The PDK used here is ASAP7 with modified .lib files: the timing, capacitance and power values were changed, while the .lef, .gds and wire RC files are unchanged. All results below are for the modified .lib, and differ from what the original PDK gives.

`src/rtl/mem_wb.sv`:
```
// Memory-access / write-back stage: takes the execute result pulse, runs a
// load or store over the req/ack data-memory handshake, then retires.
module mem_wb #(
    parameter int ADDR_W  = 64,
    parameter int DATA_W  = 64,
    parameter int TIMEOUT = 255
) (
    input  logic                i_clk,
    input  logic                i_rst_n,
    input  logic                i_ex_valid,
    input  logic [ADDR_W-1:0]   i_addr,
    input  logic [DATA_W-1:0]   i_data,
    input  logic [4:0]          i_rd,
    input  logic [1:0]          i_type,
    output logic                o_dmem_req,
    output logic                o_dmem_we,
    output logic [ADDR_W-4:0]   o_dmem_addr,
    output logic [DATA_W-1:0]   o_dmem_wdata,
    input  logic                i_dmem_ack,
    input  logic [DATA_W-1:0]   i_dmem_rdata,
    output logic                o_wb_en,
    output logic [4:0]          o_wb_rd,
    output logic [DATA_W-1:0]   o_wb_data,
    output logic                o_retire,
    output logic                o_pc_inc,
    output logic                o_busy,
    output logic                o_misalign,
    output logic                o_bus_err,
    output logic                o_overrun
);

    localparam logic [1:0] IDLE = 2'd0;
    localparam logic [1:0] MEM  = 2'd1;
    localparam logic [1:0] DONE = 2'd2;

    localparam logic [1:0] TYPE_LD  = 2'd0;
    localparam logic [1:0] TYPE_SD  = 2'd1;
    localparam logic [1:0] TYPE_BR  = 2'd2;
    localparam logic [1:0] TYPE_ALU = 2'd3;

    // Last MEM cycle count value before the wait is abandoned.
    localparam logic [7:0] TMO_LAST = 8'(TIMEOUT - 1);

    logic [1:0] state_reg;
    logic [4:0] rd_reg;
    logic [7:0] tmo_cnt_reg;

    // Retire/write-back outputs are set on the edge that enters DONE, so the
    // DONE cycle itself only clears them and returns to IDLE.
    always_ff @(posedge i_clk or negedge i_rst_n) begin
        if (!i_rst_n) begin
            state_reg    <= IDLE;
            rd_reg       <= '0;
            tmo_cnt_reg  <= '0;
            o_dmem_req   <= 1'b0;
            o_dmem_we    <= 1'b0;
            o_dmem_addr  <= '0;
            o_dmem_wdata <= '0;
            o_wb_en      <= 1'b0;
            o_wb_rd      <= '0;
            o_wb_data    <= '0;
            o_retire     <= 1'b0;
            o_pc_inc     <= 1'b0;
            o_busy       <= 1'b0;
            o_misalign   <= 1'b0;
            o_bus_err    <= 1'b0;
            o_overrun    <= 1'b0;
        end else begin
            o_wb_en  <= 1'b0;
            o_retire <= 1'b0;
            o_pc_inc <= 1'b0;

            if (i_ex_valid && state_reg != IDLE) begin
                o_overrun <= 1'b1;
            end

            case (state_reg)
                IDLE: begin
                    if (i_ex_valid) begin
                        rd_reg <= i_rd;
                        o_busy <= 1'b1;
                        case (i_type)
                            TYPE_BR: begin
                                state_reg <= DONE;
                                o_retire  <= 1'b1;
                            end
                            TYPE_ALU: begin
                                state_reg <= DONE;
                                o_retire  <= 1'b1;
                                o_pc_inc  <= 1'b1;
                                if (i_rd != 5'd0) begin
                                    o_wb_en   <= 1'b1;
                                    o_wb_rd   <= i_rd;
                                    o_wb_data <= DATA_W'(i_addr);
                                end
                            end
                            default: begin
                                if (i_addr[2:0] != 3'd0) begin
                                    o_misalign <= 1'b1;
                                    state_reg  <= DONE;
                                    o_retire   <= 1'b1;
                                    o_pc_inc   <= 1'b1;
                                end else begin
                                    state_reg    <= MEM;
                                    o_dmem_req   <= 1'b1;
                                    o_dmem_we    <= (i_type == TYPE_SD);
                                    o_dmem_addr  <= i_addr[ADDR_W-1:3];
                                    o_dmem_wdata <= i_data;
                                end
                            end
                        endcase
                    end
                end

                MEM: begin
                    if (i_dmem_ack) begin
                        o_dmem_req  <= 1'b0;
                        tmo_cnt_reg <= '0;
                        state_reg   <= DONE;
                        o_retire    <= 1'b1;
                        o_pc_inc    <= 1'b1;
                        if (!o_dmem_we && rd_reg != 5'd0) begin
                            o_wb_en   <= 1'b1;
                            o_wb_rd   <= rd_reg;
                            o_wb_data <= i_dmem_rdata;
                        end
                    end else if (tmo_cnt_reg == TMO_LAST) begin
                        o_dmem_req  <= 1'b0;
                        o_bus_err   <= 1'b1;
                        tmo_cnt_reg <= '0;
                        state_reg   <= DONE;
                        o_retire    <= 1'b1;
                        o_pc_inc    <= 1'b1;
                    end else begin
                        tmo_cnt_reg <= tmo_cnt_reg + 8'd1;
                    end
                end

                DONE: begin
                    state_reg <= IDLE;
                    o_busy    <= 1'b0;
                end

                default: begin
                    state_reg <= IDLE;
                    o_busy    <= 1'b0;
                end
            endcase
        end
    end

endmodule

```
`config.mk`:
```
export PLATFORM = asap7
export DESIGN_NAME = mem_wb
export DESIGN_NICKNAME = d
export VERILOG_FILES = /design/src/rtl/mem_wb.sv
export SDC_FILE = /design/constraint.sdc
export NUM_CORES = 1
export LEC_CHECK = 0
export BUFFER_PORTS_ARGS = -buffer_cell BUFx4_ASAP7_75t_R
export CAP_MARGIN = 20
export CORE_MARGIN = 1.5
export CORE_UTILIZATION = 56
export CORNER = WC
export CTS_CLUSTER_SIZE = 24
export DETAILED_ROUTE_END_ITERATION = 10
export MAX_ROUTING_LAYER = M5
export PLACE_DENSITY = 0.87
export SLEW_MARGIN = 10
export SYNTH_ARGS = -nofsm -noshare
export SYNTH_HDL_FRONTEND = slang
export SYNTH_SLANG_ARGS = --single-unit
export WC_NLDM_LIB_FILES = /design/modified/asap7sc7p5t_AO_RVT_SS_nldm_211120.lib /design/modified/asap7sc7p5t_INVBUF_RVT_SS_nldm_220122.lib /design/modified/asap7sc7p5t_OA_RVT_SS_nldm_211120.lib /design/modified/asap7sc7p5t_SIMPLE_RVT_SS_nldm_211120.lib /design/modified/asap7sc7p5t_SEQ_RVT_SS_nldm_220123.lib
```
`constraint.sdc`:
```
# times in ps, capacitances in fF
create_clock -name i_clk -period 1160 [get_ports i_clk]
set_input_delay 58 -clock i_clk [delete_from_list [all_inputs] [get_ports i_clk]]
set_output_delay 58 -clock i_clk [all_outputs]
set_load 2 [all_outputs]
```
`asap7_excerpts/config.mk`:
```
# Excerpt of asap7/config.mk
# A value set with ?= is a default, which the design's own settings replace.
export DONT_USE_CELLS          = *x1p*_ASAP7* *xp*_ASAP7*
export DONT_USE_CELLS          += SDF* ICG*
export PLACE_DENSITY ?= 0.60
export MIN_ROUTING_LAYER       ?= M2
export MIN_CLK_ROUTING_LAYER   ?= M4
export MAX_ROUTING_LAYER       ?= M7
```
`asap7_excerpts/tech.lef`:
```
# Excerpt of asap7/lef/asap7_tech_1x_201209.lef
LAYER M1
  TYPE ROUTING ;
  DIRECTION VERTICAL ;
  PITCH 0.036 ;
  WIDTH 0.018 ;
END M1
LAYER M2
  TYPE ROUTING ;
  DIRECTION HORIZONTAL ;
  WIDTH 0.018 ;
  PITCH 0.045 0.036 ;
END M2
LAYER M3
  TYPE ROUTING ;
  DIRECTION VERTICAL ;
  PITCH 0.036 ;
  WIDTH 0.018 ;
END M3
LAYER M4
  TYPE ROUTING ;
  DIRECTION HORIZONTAL ;
  PITCH 0.048 ;
  WIDTH 0.024 ;
END M4
LAYER M5
  TYPE ROUTING ;
  DIRECTION VERTICAL ;
  PITCH 0.048 ;
  WIDTH 0.024 ;
END M5
LAYER M6
  TYPE ROUTING ;
  DIRECTION HORIZONTAL ;
  PITCH 0.064 ;
  WIDTH 0.032 ;
END M6
LAYER M7
  TYPE ROUTING ;
  DIRECTION VERTICAL ;
  PITCH 0.064 ;
  WIDTH 0.032 ;
  TYPE ROUTING ;
  DIRECTION VERTICAL ;
END M7
# Excerpt of asap7/lef/asap7sc7p5t_28_R_1x_220121a.lef
SITE asap7sc7p5t
  CLASS CORE ;
  SIZE 0.054 BY 0.270 ;
END asap7sc7p5t
```
`asap7_excerpts/setRC.tcl`:
```
# Excerpt of asap7/setRC.tcl
# Resistance in kohm and capacitance in fF, per um of wire. Final timing uses extracted values instead.
set_layer_rc -layer M2 -resistance 4.62311E-02 -capacitance 1.84542E-01
set_layer_rc -layer M3 -resistance 3.63251E-02 -capacitance 1.53955E-01
set_layer_rc -layer M4 -resistance 2.03083E-02 -capacitance 1.89434E-01
set_layer_rc -layer M5 -resistance 1.93005E-02 -capacitance 1.71593E-01
set_layer_rc -layer M6 -resistance 1.18619E-02 -capacitance 1.76146E-01
set_layer_rc -layer M7 -resistance 1.25311E-02 -capacitance 1.47030E-01
set_wire_rc -signal -resistance 3.23151E-02 -capacitance 1.73323E-01
set_wire_rc -clock -resistance 5.13971E-02 -capacitance 1.44549E-01
```
`asap7_excerpts/modified/cells.lib`:
```
/* Modified .lib (not the original ASAP7 values) */
/* Excerpt of the modified library that the flow read. Cells: for some kinds of gate, the type with
   the most instances after synthesis of run 1. Some cells of the worst setup path after layout of
   run 1 are included. Some of that path's arcs have their delay table, with only the index points
   near the path's slews and loads. Where several tables fit an arc's edges, the slowest sets its
   delay; tables that set no delay on this path are left out. Further tables are examples, with
   their first few index points only. All files have the units and conditions of the first.
   Everything else is left out. */
/* /design/modified/asap7sc7p5t_AO_RVT_SS_nldm_211120.lib (modified) */
library (asap7sc7p5t_AO_RVT_SS_nldm_211120) {
  delay_model : table_lookup;
  capacitive_load_unit (1,ff);
  leakage_power_unit : "1pW";
  time_unit : "1ps";
  voltage_unit : "1V";
  nom_voltage : 0.63;
  lu_table_template (delay_template_7x7_x1) {
    variable_1 : input_net_transition;
    variable_2 : total_output_net_capacitance;
  }
  power_lut_template (power_template_7x7_x1) {
    variable_1 : input_transition_time;
    variable_2 : total_output_net_capacitance;
  }
  cell (AO21x1_ASAP7_75t_R) {
    area : 0.08748;
    leakage_power () {
      value : 893.519;
    }
    pin (Y) {
      direction : output;
      function : "(A1 * A2) + (B)";
      timing () {
        related_pin : "B";
        timing_sense : positive_unate;
        timing_type : combinational;
        when : "(!A1 * A2)";
        cell_rise (delay_template_7x7_x1) {
          index_1 ("20, 40, 80");
          index_2 ("1.44, 2.88, 5.76");
          values ( \
            "33.2187, 43.7219, 64.2764", \
            "39.5936, 50.1087, 70.7246", \
            "48.4859, 59.0516, 79.7831" \
          );
        }
      }
      internal_power () {
        related_pin : "B";
        when : "(!A1 * !A2)";
        rise_power (power_template_7x7_x1) {
          index_1 ("5, 10, 20");
          index_2 ("0.72, 1.44, 2.88");
          values ( \
            "0.121374, 0.125356, 0.128399", \
            "0.117858, 0.121994, 0.125324", \
            "0.111394, 0.115053, 0.119197" \
          );
        }
      }
    }
    pin (A1) {
      direction : input;
      capacitance : 0.787194;
    }
    pin (A2) {
      direction : input;
      capacitance : 0.808226;
    }
    pin (B) {
      direction : input;
      capacitance : 0.809586;
    }
  }
}
/* /design/modified/asap7sc7p5t_INVBUF_RVT_SS_nldm_220122.lib (modified) */
library (asap7sc7p5t_INVBUF_RVT_SS_nldm_211120) {
  lu_table_template (delay_template_7x7_x1) {
    variable_1 : input_net_transition;
    variable_2 : total_output_net_capacitance;
  }
  cell (BUFx2_ASAP7_75t_R) {
    area : 0.0729;
    leakage_power () {
      value : 1508.72;
    }
    pin (Y) {
      direction : output;
      function : "A";
    }
    pin (A) {
      direction : input;
      capacitance : 0.612865;
    }
  }
  cell (BUFx5_ASAP7_75t_R) {
    area : 0.11664;
    pin (Y) {
      direction : output;
      function : "A";
      timing () {
        related_pin : "A";
        timing_sense : positive_unate;
        timing_type : combinational;
        cell_fall (delay_template_7x7_x1) {
          index_1 ("40, 80, 160");
          index_2 ("23.04, 46.08, 92.16");
          values ( \
            "78.5437, 104.384, 154.832", \
            "93.3717, 119.186, 169.631", \
            "115.286, 141.323, 191.429" \
          );
        }
      }
    }
    pin (A) {
      direction : input;
      capacitance : 0.710892;
    }
  }
  cell (INVx1_ASAP7_75t_R) {
    area : 0.04374;
    leakage_power () {
      value : 594.013;
    }
    pin (Y) {
      direction : output;
      function : "!A";
      timing () {
        related_pin : "A";
        timing_sense : negative_unate;
        timing_type : combinational;
        cell_rise (delay_template_7x7_x1) {
          index_1 ("5, 10, 20");
          index_2 ("0.72, 1.44, 2.88");
          values ( \
            "13.1156, 19.3028, 31.5199", \
            "15.4513, 21.6811, 33.9123", \
            "20.0772, 26.438, 38.6966" \
          );
        }
      }
    }
    pin (A) {
      direction : input;
      capacitance : 0.885512;
    }
  }
}
/* /design/modified/asap7sc7p5t_OA_RVT_SS_nldm_211120.lib (modified) */
library (asap7sc7p5t_OA_RVT_SS_nldm_211120) {
  lu_table_template (delay_template_7x7_x1) {
    variable_1 : input_net_transition;
    variable_2 : total_output_net_capacitance;
  }
  cell (OA21x2_ASAP7_75t_R) {
    area : 0.10206;
    leakage_power () {
      value : 2196.2;
    }
    pin (Y) {
      direction : output;
      function : "(A1 * B) + (A2 * B)";
      timing () {
        related_pin : "A1";
        timing_sense : positive_unate;
        timing_type : combinational;
        cell_rise (delay_template_7x7_x1) {
          index_1 ("5, 10");
          index_2 ("1.44, 2.88, 5.76");
          values ( \
            "23.8559, 28.4396, 36.44", \
            "25.0654, 29.6555, 37.6585" \
          );
        }
      }
    }
    pin (A1) {
      direction : input;
      capacitance : 0.743857;
    }
    pin (A2) {
      direction : input;
      capacitance : 0.78724;
    }
    pin (B) {
      direction : input;
      capacitance : 0.770832;
    }
  }
}
/* /design/modified/asap7sc7p5t_SIMPLE_RVT_SS_nldm_211120.lib (modified) */
library (asap7sc7p5t_SIMPLE_RVT_SS_nldm_211120) {
  lu_table_template (delay_template_7x7_x1) {
    variable_1 : input_net_transition;
    variable_2 : total_output_net_capacitance;
  }
  power_lut_template (power_template_7x7_x1) {
    variable_1 : input_transition_time;
    variable_2 : total_output_net_capacitance;
  }
  cell (AND3x1_ASAP7_75t_R) {
    area : 0.08748;
    leakage_power () {
      value : 1568.11;
    }
    pin (Y) {
      direction : output;
      function : "(A * B * C)";
      timing () {
        related_pin : "B";
        timing_sense : positive_unate;
        timing_type : combinational;
        cell_rise (delay_template_7x7_x1) {
          index_1 ("160, 320");
          index_2 ("0.72, 1.44, 2.88");
          values ( \
            "84.9649, 93.7342, 108.548", \
            "108.142, 117.697, 133.25" \
          );
        }
      }
      internal_power () {
        related_pin : "C";
        rise_power (power_template_7x7_x1) {
          index_1 ("5, 10");
          index_2 ("0.72, 1.44, 2.88");
          values ( \
            "0.0961175, 0.0996893, 0.103362", \
            "0.0938236, 0.0973161, 0.100985" \
          );
        }
      }
    }
    pin (A) {
      direction : input;
      capacitance : 0.625482;
    }
    pin (B) {
      direction : input;
      capacitance : 0.582692;
    }
    pin (C) {
      direction : input;
      capacitance : 0.581791;
    }
  }
  cell (AND5x2_ASAP7_75t_R) {
    area : 0.2916;
    pin (Y) {
      direction : output;
      function : "(A * B * C * D * E)";
      timing () {
        related_pin : "A";
        timing_sense : positive_unate;
        timing_type : combinational;
        cell_fall (delay_template_7x7_x1) {
          index_1 ("80, 160, 320");
          index_2 ("5.76, 11.52");
          values ( \
            "93.2513, 113.616", \
            "115.826, 136.816", \
            "145.451, 167.973" \
          );
        }
      }
    }
    pin (A) {
      direction : input;
      capacitance : 1.06113;
    }
    pin (B) {
      direction : input;
      capacitance : 1.00902;
    }
    pin (C) {
      direction : input;
      capacitance : 1.04004;
    }
    pin (D) {
      direction : input;
      capacitance : 1.00546;
    }
    pin (E) {
      direction : input;
      capacitance : 0.9896;
    }
  }
  cell (NAND2x1_ASAP7_75t_R) {
    area : 0.08748;
    leakage_power () {
      value : 1019.9;
    }
    pin (Y) {
      direction : output;
      function : "(!A) + (!B)";
    }
    pin (A) {
      direction : input;
      capacitance : 1.18387;
    }
    pin (B) {
      direction : input;
      capacitance : 1.18329;
    }
  }
  cell (NAND2x2_ASAP7_75t_R) {
    area : 0.1458;
    pin (Y) {
      direction : output;
      function : "(!A) + (!B)";
      timing () {
        related_pin : "B";
        timing_sense : negative_unate;
        timing_type : combinational;
        cell_rise (delay_template_7x7_x1) {
          index_1 ("40, 80");
          index_2 ("11.52, 23.04");
          values ( \
            "62.7155, 102.643", \
            "78.921, 118.668" \
          );
        }
      }
    }
    pin (A) {
      direction : input;
      capacitance : 2.29276;
    }
    pin (B) {
      direction : input;
      capacitance : 2.44602;
    }
  }
  cell (NOR2x1_ASAP7_75t_R) {
    area : 0.08748;
    leakage_power () {
      value : 1284.9;
    }
    pin (Y) {
      direction : output;
      function : "(!A * !B)";
      timing () {
        related_pin : "A";
        timing_sense : negative_unate;
        timing_type : combinational;
        cell_rise (delay_template_7x7_x1) {
          index_1 ("5, 10, 20");
          index_2 ("0.72, 1.44, 2.88");
          values ( \
            "16.7336, 22.3138, 33.3522", \
            "18.6922, 24.3137, 35.3975", \
            "22.0826, 27.7462, 38.8974" \
          );
        }
      }
    }
    pin (A) {
      direction : input;
      capacitance : 1.25987;
    }
    pin (B) {
      direction : input;
      capacitance : 1.28058;
    }
  }
  cell (OR2x2_ASAP7_75t_R) {
    area : 0.08748;
    leakage_power () {
      value : 1499.89;
    }
    pin (Y) {
      direction : output;
      function : "(A) + (B)";
      timing () {
        related_pin : "A";
        timing_sense : positive_unate;
        timing_type : combinational;
        cell_rise (delay_template_7x7_x1) {
          index_1 ("5, 10");
          index_2 ("1.44, 2.88, 5.76");
          values ( \
            "30.4804, 36.6804, 47.9019", \
            "32.6807, 38.8748, 50.1316" \
          );
        }
      }
    }
    pin (A) {
      direction : input;
      capacitance : 0.548719;
    }
    pin (B) {
      direction : input;
      capacitance : 0.564712;
    }
  }
  cell (TIEHIx1_ASAP7_75t_R) {
    area : 0.04374;
    leakage_power () {
      value : 0.699682;
    }
    pin (H) {
      direction : output;
      function : "1";
    }
  }
  cell (XNOR2x2_ASAP7_75t_R) {
    area : 0.16038;
    leakage_power () {
      value : 2558.37;
    }
    pin (Y) {
      direction : output;
      function : "(A * B) + (!A * !B)";
      timing () {
        related_pin : "A";
        timing_sense : positive_unate;
        timing_type : combinational;
        when : "B";
        cell_rise (delay_template_7x7_x1) {
          index_1 ("5, 10");
          index_2 ("1.44, 2.88, 5.76");
          values ( \
            "28.3588, 33.5924, 42.6352", \
            "29.5357, 34.7712, 43.8148" \
          );
        }
      }
    }
    pin (A) {
      direction : input;
      capacitance : 1.19089;
    }
    pin (B) {
      direction : input;
      capacitance : 1.1336;
    }
  }
}
/* /design/modified/asap7sc7p5t_SEQ_RVT_SS_nldm_220123.lib (modified) */
library (asap7sc7p5t_SEQ_RVT_SS_nldm_220123) {
  lu_table_template (delay_template_7x7) {
    variable_1 : input_net_transition;
    variable_2 : total_output_net_capacitance;
  }
  power_lut_template (passive_power_template_7x1) {
    variable_1 : input_transition_time;
  }
  cell (DFFASRHQNx1_ASAP7_75t_R) {
    area : 0.37908;
    leakage_power () {
      value : 3083.38;
    }
    pin (QN) {
      direction : output;
      function : "IQN";
      timing () {
        related_pin : "CLK";
        timing_sense : non_unate;
        timing_type : rising_edge;
        cell_fall (delay_template_7x7) {
          index_1 ("10, 20, 40, 80");
          index_2 ("1.44, 2.88, 5.76, 11.52");
          values ( \
            "73.2413, 84.6, 101.029, 127.19", \
            "76.1838, 87.5464, 103.982, 130.128", \
            "81.7072, 93.0776, 109.502, 135.676", \
            "90.5488, 101.92, 118.362, 144.539" \
          );
        }
      }
    }
    pin (CLK) {
      direction : input;
      capacitance : 0.525118;
      internal_power () {
        when : "(!D * !RESETN * !SETN * !QN)";
        rise_power (passive_power_template_7x1) {
          index_1 ("5, 10, 20");
          values ( \
            "0.227127, 0.225445, 0.22278" \
          );
        }
      }
    }
    pin (D) {
      direction : input;
      capacitance : 0.638651;
    }
    pin (RESETN) {
      direction : input;
      capacitance : 0.85187;
    }
    pin (SETN) {
      direction : input;
      capacitance : 1.24196;
    }
    ff (IQN,IQNN) {
      clear : "!SETN";
      clocked_on : "CLK";
      next_state : "!D";
      preset : "!RESETN";
    }
  }
}
```
The following results are with the modified .lib, not the original.
* Word level (Yosys, flattened, before mapping)
Index checks and enable logic that the tools add are counted.
** Operators by class
- Order comparisons :: 0
- Bitwise gates (word level) :: 4
- Multipliers :: 0
- Shift operators :: 0
- Add/sub/neg operators :: 1
- Div/mod/pow operators :: 0
- Eq/ne operators :: 13
- Reduce and logical (&&, ||, !) cells :: 18
- Mux-type cells :: 43
** Operators with widths (number)
- $mux W64 :: 5
- $pmux W64 S2 :: 1
- $mux W5 :: 5
- $mux W1 :: 17
- $mux W8 :: 2
- $ne A2 B2 Y1 const B :: 6
- $pmux W1 S2 :: 6
- $mux W2 :: 5
- $pmux W5 S2 :: 1
- $reduce_bool A5 Y1 :: 2
- $add A8 B1 Y8 const B :: 1
- $eq A8 B8 Y1 const B :: 1
- $reduce_and A4 Y1 :: 2
- $reduce_and A2 Y1 :: 3
- $reduce_and A6 Y1 :: 1
- $reduce_and A5 Y1 :: 1
- $eq A2 B1 Y1 const B :: 2
- $eq A2 B2 Y1 const B :: 2
- $not A1 Y1 :: 4
- $pmux W2 S2 :: 1
- $reduce_bool A2 Y1 :: 2
- $ne A3 B3 Y1 const B :: 1
- $reduce_and A3 Y1 :: 1
- $reduce_bool A3 Y1 :: 1
- other kinds (5) :: 6
** Storage, ports and cells
- Bits in writable memories :: 0
- Register bits :: 218
- Latch bits :: 0
- Word-level logic and storage cells :: 95
- Input bits :: 203
- Memories kept :: 0
- ROM bits :: 0
- Output and inout port bits :: 203

* Longest topological paths before layout
Gate-level depths: netlist of run 1.
- Depth in word-level cells :: 5
- Mapped depth :: 8
- Depth with buffers taken out :: 4

* Worst setup path after synthesis of run 1
OpenSTA, ideal clock, no wires.
- Kind :: register -> register
- Start :: register state_reg[1]
- End :: register o_wb_data[51]
- Stages on the path, launching flop included :: 8
- Path slack :: 704.7 ps
- Buffers on the path :: 3
- Library setup time :: 10.2 ps
- Data required time :: 1149.8 ps
- Period minus slack after synthesis :: 455.3 ps
- Arrival :: 445.1 ps
- Cell sequence :: DFFASRHQNx1 -> INVx1 -> OR5x1 -> BUFx3 -> BUFx6f -> BUFx6f -> AND3x1 -> AO21x1
** Between the ends
- Longest elaborated chain between the ends :: 3
- Elaborated cells on any way between the ends :: 10
- Classes of those cells :: eq/ne: 6; mux: 1; reduce/logical: 3
** Ends and longest elaborated chain
- start, declared :: RTL line 44 : logic [1:0] state_reg;
- start signal, assigned :: RTL line 52 : state_reg <= IDLE;
- start signal, assigned :: RTL line 84 : state_reg <= DONE;
- start signal, assigned :: RTL line 88 : state_reg <= DONE;
- $eq A2 B1 Y1 / $logic_not A2 Y1 (equally long branches) :: RTL line 77 : case (state_reg)
- $ne A2 B2 Y1 (no line), or another cell as far along
- $reduce_and A6 Y1 (no line)
- end signal, assigned :: RTL line 94 : o_wb_data <= DATA_W'(i_addr);
- end signal, assigned :: RTL line 125 : o_wb_data <= i_dmem_rdata;
- end, declared :: RTL line 23 : output logic [DATA_W-1:0] o_wb_data,
Several ways; a longest one is shown, not always the timed one.
A chain may end at the register's enable or synchronous reset.

* Worst setup path in the final report of run 1
- Start :: register state_reg[1]
- End :: register o_wb_data[29]
The elaborated chain is that of the path after synthesis.

* Use of the excerpt's cells after synthesis of run 1
** Cells by type
- AO21x1 :: number 260, total area 22.745 µm²
- DFFASRHQNx1 :: number 218, total area 82.639 µm²
- INVx1 :: number 218, total area 9.535 µm²
- AND3x1 :: number 133, total area 11.635 µm²
- BUFx2 :: number 50, total area 3.645 µm²
- OA21x2 :: number 13, total area 1.327 µm²
- OR2x2 :: number 7, total area 0.612 µm²
- NAND2x1 :: number 6, total area 0.525 µm²
- NAND2x2 :: number 2, total area 0.292 µm²
- NOR2x1 :: number 2, total area 0.175 µm²
- AND5x2 :: number 1, total area 0.292 µm²
- XNOR2x2 :: number 1, total area 0.160 µm²
- TIEHIx1 :: number 1, total area 0.044 µm²
- other types (19) :: number 191, total area 18.648 µm²
- all cells :: number 1103, total area 152.274 µm²

* Worst setup path after layout of run 1, arc by arc
Loads are pin plus wire capacitance. Wire resistance can move a delay away from a plain table lookup.
** Launch
- Kind :: register -> register
- Clock arrival at the launching flip-flop :: 172.3 ps
** Arc by arc
- DFFASRHQNx1 :: arc CLK->QN, transitions rise->fall, input wire delay 0.0 ps, slew at the input 30.2 ps, output load 3.98 fF, arc delay 96.5 ps
- BUFx5 :: arc A->Y, transitions fall->fall, input wire delay 0.2 ps, slew at the input 58.1 ps, output load 66.05 fF, arc delay 123.5 ps
- AND5x2 :: arc A->Y, transitions fall->fall, input wire delay 1.9 ps, slew at the input 178.2 ps, output load 3.45 fF, arc delay 110.6 ps
- NAND2x2 :: arc B->Y, transitions fall->rise, input wire delay 0.3 ps, slew at the input 40.9 ps, output load 14.50 fF, arc delay 72.5 ps
- BUFx3 :: arc A->Y, transitions rise->rise, input wire delay 0.8 ps, slew at the input 130.1 ps, output load 45.87 fF, arc delay 160.3 ps
- AND3x1 :: arc B->Y, transitions rise->rise, input wire delay 18.7 ps, slew at the input 274.7 ps, output load 1.18 fF, arc delay 107.4 ps
- AO21x1 :: arc B->Y, transitions rise->rise, input wire delay 0.1 ps, slew at the input 44.5 ps, output load 1.97 fF, arc delay 44.3 ps
** End of the path
- Arrival :: 909.9 ps
- Data required time :: 1297.9 ps
- Path slack :: 388.1 ps

The following results are with the modified .lib, not the original.
==> results.json, run 1 <==
{
  "status": "complete, no violations",
  "ys.flop_type": "DFFASRHQNx1",
  "critPathSlowestCell": "BUFx3",
  "die_area_sq_um": 379.8,
  "final_common_cell": "BUFx4",
  "path_cells": "BUFx5, AND5x2, NAND2x2, BUFx3, AND3x1, AO21x1",
  "synth_cell_type_count": 32,
  "syn_to_final_growth_pct": 54.12,
  "ant_nets": 0,
  "netlist_instances": 1103,
  "initial_core_util_pct": 57.07,
  "startpoint_type": "register",
  "fillers": 837,
  "setup_viol": 0,
  "yosys_warnings": 1,
  "holdBufCountCts": 280,
  "wire_per_inst_microns": 2.817,
  "clock.fmax_mhz": 1295,
  "remaining_drc_errors": 0,
  "fin_crit_ps": 771.9,
  "cts_tree": "built",
  "async_reset_ff_share_pct": 100.0,
  "clock-sinks": 218,
  "synth_top_cell_area_share_pct": 54.27,
  "clockRootBuffer": "BUFx4",
  "leakage_uw": 2.134,
  "overflow": 0,
  "postCtsSetupBuffers": 0,
  "pin_count": 406,
  "yosys.area.top_type": "DFFASRHQNx1",
  "port_buffers": 405,
  "final_cell_mix": "BUFx4, BUFx2, AO21x1, DFFASRHQNx1, TIEHIx1",
  "top_regs": "o_dmem_wdata: 64 flops, o_wb_data: 64 flops, o_dmem_addr: 61 flops",
  "routed_wirelength_microns": 6128,
  "core_area_sq_um": 266.8,
  "post-route-period-util_pct": 66.55,
  "relSlewSlack_pct": 10.28,
  "grt_pass1_vias": 13350,
  "fp.dieH_microns": 19.49,
  "reg2reg_depth": 6,
  "grt_max_degree": 119,
  "ys_top_cells_by_area": "DFFASRHQNx1, AO21x1, AND3x1",
  "vias": 15790,
  "max-cap-violations": 0,
  "clock_latency_ps": 173,
  "p_per_area_nw_per_um2": 3227,
  "crit_required_ps": 1298,
  "grt_pass1_wl_microns": 8068,
  "drtIter0Drc": 497,
  "slew_viol_final": 0,
  "timing.rr.end": "o_wb_data[29]",
  "yosys_register_bits": 218,
  "tightest_slew_ps": 287.1,
  "rr_startpoint": "state_reg[1]",
  "holdPathEnd": "o_wb_data[27]",
  "syn_area_sq_um": 152.3,
  "crit_arrival_ps": 910,
  "hold_ws_ps": 4.370,
  "fp-row-count": 60,
  "crit_path_end_kind": "register",
  "nNetsFinal": 2241,
  "dieWidth_microns": 19.49,
  "synth-seq-area-share_pct": 54.27,
  "cpPeakStageDelay_ps": 160,
  "dr.pass1.iters": 4,
  "drive_above_1_share_pct": 47.20,
  "hp-class": "in2reg",
  "fin_skew_ps": 13.24,
  "grt_use_total_pct": 21.73,
  "hold_depth": 4,
  "finalHoldViolCount": 0,
  "rrSetupSlack_ps": 388,
  "vias_per_cell": 7.260,
  "diodes": 0,
  "cts_made_buffers": 25,
  "cts_max_level": 1,
  "hold_start": "i_dmem_rdata[27]",
  "clk_pin_slew_worst_paths_ps": 30,
  "path_class": "reg2reg",
  "fin_util_pct": 87.96,
  "place_hpwl_microns": 3186,
  "gp_congestion": 0.6222,
  "path_max_fanout": 76,
  "synth.avg_cell_area_sq_um": 0.1381,
  "ir_drop_mv": 3.331,
  "tns_ps": 0,
  "rsz0062_at_grt": "no",
  "cts_buffer_depth": 3
}
per-stage QoR:
stage	area, sq um	power, uW	std cells	setup slack, ps
floorplan	161.8	418.2	1320	704.7
global route	234.7	769.4	2175	370.2
CTS	228.2	730.8	2108	374.5
global placement	201.9	549.0	1784	400.4
detailed placement	201.9	552.3	1784	388.9
finish	234.7	757.4	2175	388.1
worst max-delay path: cells and delay by family (launching register included):
family / cells / cell delay (ps)
buffers and inverters: 2 / 284
DFF: 1 / 97
and+or+nand+nor: 3 / 290
AOI/OAI and AO/OA: 1 / 44
per-layer routing:
metal  part of all wire (%)  track usage (%)  wire length [microns]  up-vias
M5                      8.0            6.707                    488        0
M4                       20            7.037                   1199      441
M1                        -                -                      -     5162
M3                       48            34.09                   2962     2304
M7                        0                -                      0        -
M2                       24            34.29                   1478     7884
M6                        0                -                      0        0
cell usage after synthesis (3+ instances only):
| master | count |
|---|---|
| AND3x1 | 133 |
| DFFASRHQNx1 | 218 |
| OA21x2 | 13 |
| AND2x2 | 130 |
| AO221x1 | 11 |
| BUFx3 | 15 |
| BUFx6f | 8 |
| NAND2x1 | 6 |
| AO21x1 | 260 |
| BUFx2 | 50 |
| OR3x1 | 5 |
| INVx1 | 218 |
| OR2x2 | 7 |
| OR5x1 | 3 |
| OAI21x1 | 4 |
area by class of cell:
class                      count  area, sq um  area share, %
inverter                     219        9.769          4.163
sequential                   218        82.64          35.21
timing repair buffer         765        69.66          29.68
clock buffer                  43        5.774          2.460
clock inverter                 1      0.05832        0.02485
multi-input combinational    591        53.74          22.90
tie                          218        9.535          4.063
tap                          120        3.499          1.491
cell families after synthesis:
family | Yosys count | share of synthesized area, %
AOI/OAI and AO/OA | 293 | 17.57
xor gates and xnor gates | 2 | 0.2106
buffers and inverters | 293 | 10.41
DFF | 218 | 54.27
other | 1 | 0.02872
and+or+nand+nor | 296 | 17.51
report_power, final:
part,total [uW],internal (uW),switching [uW]
Sequential,242,218,24.1
Combinational,348,206,140
Clock,167,94.6,72.6
how the worst max path moves through the flow:
stage,from,to,slack [ps],cells past startpoint
after floorplan,state_reg[1],o_wb_data[51],705,7
after detailed placement,state_reg[0],o_wb_data[13],389,5
final,state_reg[1],o_wb_data[29],388,6
after global placement,state_reg[0],o_wb_data[19],400,5
after CTS,state_reg[0],o_wb_data[13],374,5
after global routing,state_reg[1],o_wb_data[29],370,6
Note: power is estimated with default switching activity, not from simulation.
==> run 2: changes to the inputs <==
ABC_AREA = 1   (was not set)
CORE_UTILIZATION = 53   (was 56)
PLACE_DENSITY = 0.83   (was 0.87)
clock period = 730 ps   (was 1160 ps; I/O delays follow)
The following results are with the modified .lib, not the original.
==> run 2 against run 1 <==
  * Core utilization increased by 3.2 points
  * Power increased by 89%
  * Clock power increased by 80%
  * Clock-buffer cell count decreased by 1
  * Synthesized area increased by 4.3%
  * Sequential share of layout area decreased by 4.4 points
  * Combinational power increased by 97%
  * Critical path type unchanged
  * Largest cell class is now non-clock buffers
  * Largest power group unchanged
  * Highest routed layer unchanged
==> results.json, run 2 <==
{
  "holdBufCountCts": 370,
  "path_max_fanout": 56,
  "core_area_sq_um": 293.9,
  "status": "complete, no violations",
  "vias_per_cell": 7.213,
  "clockRootBuffer": "BUFx4",
  "path_delay_family": "buffers and inverters",
  "wl_m4_microns": 1064,
  "final_common_cell": "BUFx2",
  "relSlewSlack_pct": 15.06,
  "initial_core_util_pct": 54.04,
  "fp-row-count": 63,
  "wire_per_inst_microns": 2.783,
  "hold_start": "i_addr[46]",
  "dieWidth_microns": 20.31,
  "clk_pin_slew_worst_paths_ps": 34,
  "crit_required_ps": 869,
  "slew_viol_final": 0,
  "place_hpwl_microns": 3220,
  "m2Wirelength_microns": 1688,
  "synth_common_cells": "DFFASRHQNx1, INVx1, AO21x1",
  "routed.top_layer": "M5",
  "yosysMostFrequentCell": "DFFASRHQNx1",
  "tns_ps": 0,
  "grt_pass1_wl_microns": 7984,
  "yosys_register_bits": 218,
  "crit_path_end_kind": "register",
  "crit_arrival_ps": 842,
  "critPathSlowestCell": "BUFx2",
  "clock-sinks": 218,
  "postCtsSetupBuffers": 0,
  "hp-class": "in2reg",
  "port_buffers": 405,
  "cts_max_level": 1,
  "grt_pass1_vias": 14330,
  "post-place-ws_ps": 93.79,
  "syn_area_sq_um": 158.8,
  "cts_buffer_depth": 3,
  "finalHoldViolCount": 0,
  "p_per_area_nw_per_um2": 5345,
  "cts_tree": "built",
  "fin_skew_ps": 17.72,
  "drtIter0Drc": 450,
  "path_cells": "INVx4, NAND2x2, BUFx5, BUFx2, AO21x1, BUFx2, OAI21x1, OAI21x1",
  "timing.final.ws_setup_ps": 26.71,
  "dr.pass1.iters": 4,
  "ant_nets": 0,
  "clock.fmax_mhz": 1422,
  "gp_congestion": 0.6360,
  "final_cells": 2522,
  "multiInputGateArea_sq_um": 60.35,
  "worst-path-buf-inv": 4,
  "fin_crit_ps": 703.3,
  "syn_to_final_growth_pct": 68.73,
  "tightest_slew_ps": 271.8,
  "yosys_warnings": 1,
  "nNetsFinal": 2580,
  "fp.dieH_microns": 20.31,
  "ir_drop_mv": 3.029,
  "rsz0062_at_grt": "no",
  "rr_startpoint": "state_reg[0]",
  "netlist_instances": 1121,
  "synth.avg_cell_area_sq_um": 0.1417,
  "max-cap-violations": 0,
  "pin_count": 406,
  "drive_above_1_share_pct": 53.84,
  "fillers": 721,
  "path_class": "reg2reg",
  "ys.flop_type": "DFFASRHQNx1",
  "dp.cells": 1800,
  "synth_cell_type_count": 26,
  "leakage_uw": 2.354,
  "die_area_sq_um": 412.5,
  "overflow": 0,
  "crit_start": "state_reg[0]",
  "grt_max_degree": 108,
  "cts_made_buffers": 26,
  "cpPeakStageDelay_ps": 174,
  "detailroute.wirelength.m3_microns": 3708,
  "routed_wirelength_microns": 7019,
  "async_reset_ff_share_pct": 100.0,
  "diodes": 0,
  "top_regs": "o_dmem_wdata: 64 flops, o_wb_data: 64 flops, o_dmem_addr: 61 flops",
  "remaining_drc_errors": 0,
  "ys_top_cells_by_area": "DFFASRHQNx1, AO21x1, OAI21x1",
  "synth_top_cell_area_share_pct": 52.03,
  "fin_util_pct": 91.18,
  "seq_area_sq_um": 82.64,
  "yosys.area.top_type": "DFFASRHQNx1",
  "setup_viol": 0,
  "final_cell_mix": "BUFx2, BUFx4, DFFASRHQNx1, TIEHIx1, INVx1",
  "post-route-period-util_pct": 96.34,
  "synth-seq-area-share_pct": 52.03,
  "grt_use_total_pct": 19.74,
  "startpoint_type": "register",
  "clock_latency_ps": 177,
  "vias": 18190
}
## run 2: cell types whose count changed after synthesis, sizes merged, moves of 5 or more
cell,previous run,this run
OAI22,0,5
OR2,7,1
AO221,11,0
INV,219,209
NOR2,2,27
AO21,260,205
BUF,74,89
AND2,131,2
OA21,13,127
NAND2,8,15
AND3,133,64
OAI21,4,145
## run 2: per-layer routing
layer  global-route usage [%]  vias up
M1                          -     5937
M2                      30.50     9294
M3                      32.01     2473
M4                      4.030      487
M5                      7.682        0
M6                          -        0
M7                          -        -
## run 2: final cells by class
| cell class | instances | share of cell area (%) |
|---|---|---|
| timing repair buffer | 1100 | 35.65 |
| sequential | 218 | 30.83 |
| multi-input combinational | 604 | 22.52 |
| tie | 218 | 3.558 |
| inverter | 209 | 3.471 |
| clock buffer | 42 | 2.388 |
| tap | 126 | 1.371 |
| clock inverter | 5 | 0.2067 |
## run 2: logic make-up after synthesis
group / count (synthesis) / synth area share (%)
simple gates: 115 / 6.664
xor+xnor: 4 / 0.4039
buf+inv: 298 / 9.950
flops: 218 / 52.03
compound gates: 485 / 30.93
other cells: 1 / 0.02754
## run 2: path summary, 6_finish.rpt
kind                            depth (start not counted)  slack [ps]                to
worst min register to register                          1          69     o_wb_data[48]
worst min-delay path                                    5           5   o_dmem_addr[43]
worst max register to register                          8          27     o_wb_data[35]
max in group asynchronous                               8         485   o_dmem_addr[24]
worst max-delay path                                    8          27     o_wb_data[35]
min in group asynchronous                               6          29  o_dmem_wdata[39]
## run 2: through the flow
step / instance area, sq um / hold slack (ps) / total power, uW
after CTS: 243.5 / -91.99 / 1351
after floorplan: 168.3 / 13.90 / 742.0
after global routing: 268.0 / -2.366 / 1455
after detailed placement: 209.5 / 69.62 / 978.5
after global placement: 209.5 / 69.08 / 972.7
final: 268.0 / 4.749 / 1433
## run 2: worst register-to-register path: stages, from the launching register on
cell	delay (ps)
DFFASRHQNx1	118
INVx4	40
NAND2x2	39
BUFx5	126
BUFx2	192
AO21x1	81
BUFx2	38
OAI21x1	18
OAI21x1	15
## run 2: power by group
group          switching [uW]  internal (uW)
clock                     125            175
combinational             272            411
sequential               65.4            383
total                     462            968
==> run 3: changes to the inputs <==
CORE_UTILIZATION = 47   (was 53)
PLACE_DENSITY = 0.78   (was 0.83)
clock period = 565 ps   (was 730 ps; I/O delays follow)
The following results are with the modified .lib, not the original.
==> run 3 against run 2 <==
  * The run now ends with setup timing unresolved
  * Via count down 4.0%
  * Power up 27%
  * Sequential cell count unchanged
  * Non-clock buffer count up 65
  * Hold slack better by 6.3 ps
  * Final area up 1.8%
  * Largest cell class unchanged
  * Largest power group unchanged
==> results.json, run 3 (same netlist as run 2, synthesis figures left out) <==
{
  "relSlewSlack_pct": 2.339,
  "drtIter0Drc": 429,
  "dieWidth_microns": 21.38,
  "grtUsagem3_pct": 27.72,
  "gp_congestion": 0.6290,
  "remaining_drc_errors": 0,
  "ir_drop_mv": 2.516,
  "fin_skew_ps": 13.34,
  "wire_per_inst_microns": 2.391,
  "die_area_sq_um": 457.2,
  "overflow": 0,
  "syn_to_final_growth_pct": 71.71,
  "slew_viol_final": 0,
  "vias_per_cell": 6.729,
  "timing.rr.end": "o_wb_data[36]",
  "top_regs": "o_dmem_wdata: 64 flops, o_wb_data: 64 flops, o_dmem_addr: 61 flops",
  "tightest_slew_ps": 312.5,
  "fin_crit_ps": 571.2,
  "nNetsFinal": 2645,
  "fin_total_pwr_uw": 1823,
  "clock_latency_ps": 172,
  "final_common_cell": "BUFx2",
  "diodes": 0,
  "clk_pin_slew_worst_paths_ps": 32,
  "rr_startpoint": "state_reg[0]",
  "reg2reg_depth": 7,
  "grt_pass1_wl_microns": 7639,
  "port_buffers": 405,
  "cts_tree": "built",
  "grt_pass1_vias": 14040,
  "setup_viol": 4,
  "dr.pass1.iters": 4,
  "place_hpwl_microns": 3230,
  "clock-sinks": 218,
  "crit_path_end_kind": "register",
  "path_max_fanout": 64,
  "ant_nets": 0,
  "drive_above_1_share_pct": 55.10,
  "path_class": "reg2reg",
  "leakage_uw": 2.396,
  "cts_buffer_depth": 3,
  "p_per_area_nw_per_um2": 6683,
  "max-cap-violations": 0,
  "fp-row-count": 67,
  "startpoint_type": "register",
  "core_area_sq_um": 332.1,
  "m4_usage_pct": 3.645,
  "timing.final.ws_setup_ps": -6.201,
  "crit_required_ps": 700,
  "clock.fmax_mhz": 1751,
  "status": "finished, violations left",
  "rrSetupSlack_ps": -6,
  "initial_core_util_pct": 47.82,
  "m2_usage_pct": 26.38,
  "finalHoldViolCount": 0,
  "busiest_layer": "M3",
  "pin_count": 406,
  "grt_use_total_pct": 16.79,
  "vias": 17460,
  "tns_ps": -12.45,
  "final_cell_mix": "BUFx2, BUFx4, DFFASRHQNx1, TIEHIx1, INVx1",
  "failed_checks": "setup timing",
  "hp-class": "in2reg",
  "routed_wirelength_microns": 6204,
  "endpoint": "o_wb_data[36]",
  "clockRootBuffer": "BUFx4",
  "cts_made_buffers": 26,
  "fp.dieH_microns": 21.38,
  "cts_max_level": 1,
  "post-route-period-util_pct": 101.1,
  "grt_max_degree": 126,
  "crit_start": "state_reg[0]",
  "crit_arrival_ps": 706
}
[run 3: report_power, final]
group          total, uW  leakage [uW]  switching (uW)  internal [uW]
sequential           574         0.409            79.5            494
clock                373        0.0951             153            219
combinational        875          1.89             338            536
total               1820          2.40             570           1250
[run 3: final cells by class]
class	instances	area [sq um]
clock buffers	40	6.167
multi-input cells	604	60.40
repair buffers	1165	100.3
tie cells	218	9.535
inverters	209	9.302
flip-flops and latches	218	82.64
clock inverters	7	0.4374
well taps	134	3.907
fillers	1121	59.40
[run 3: worst min-delay path by stage]
stage                        from         endpoint  slack (ps)  cells past startpoint
finish                    i_rd[4]       o_wb_rd[4]          11                      6
global placement     o_wb_data[5]     o_wb_data[5]          70                      1
global route              i_rd[4]       o_wb_rd[4]           7                      6
detailed placement  o_wb_data[10]    o_wb_data[10]          70                      1
floorplan                 i_rst_n        o_bus_err           6                      0
CTS                    i_addr[41]  o_dmem_addr[38]        -100                      2
[run 3: repair_timing]
action                                  in CTS  in global routing
hold endpoints to repair                   336                336
gates resized for setup                      0                  1
endpoints found under the setup margin       0                 85
hold buffers                               372                357
setup buffers                                0                  6
[run 3: worst max-delay path, cell delays in order (launching register included)]
cell and delay, ps:
DFFASRHQNx1 112, INVx4 35, BUFx5 95, AND3x1 116
AO21x1 38, BUFx2 40, OAI21x1 19, OAI21x1 17
[run 3: through the flow]
step	cells	setup WS, ps	hold slack (ps)	cell area, sq um	util, %
final	2595	-6.201	11.02	272.7	82.12
after global placement	1808	44.22	69.61	210.3	63.32
after floorplan	1338	36.44	5.652	168.3	-
after CTS	2227	22.62	-100.2	244.0	73.48
after global routing	2595	-7.967	7.362	272.7	82.12
after detailed placement	1808	33.40	69.77	210.3	63.32
[run 3: metal layers]
layer | routed length, microns | share of wire (%)
M7 | 0 | 0
M6 | 0 | 0
M5 | 446 | 7.2
M4 | 813 | 13
M3 | 3287 | 53
M2 | 1657 | 27
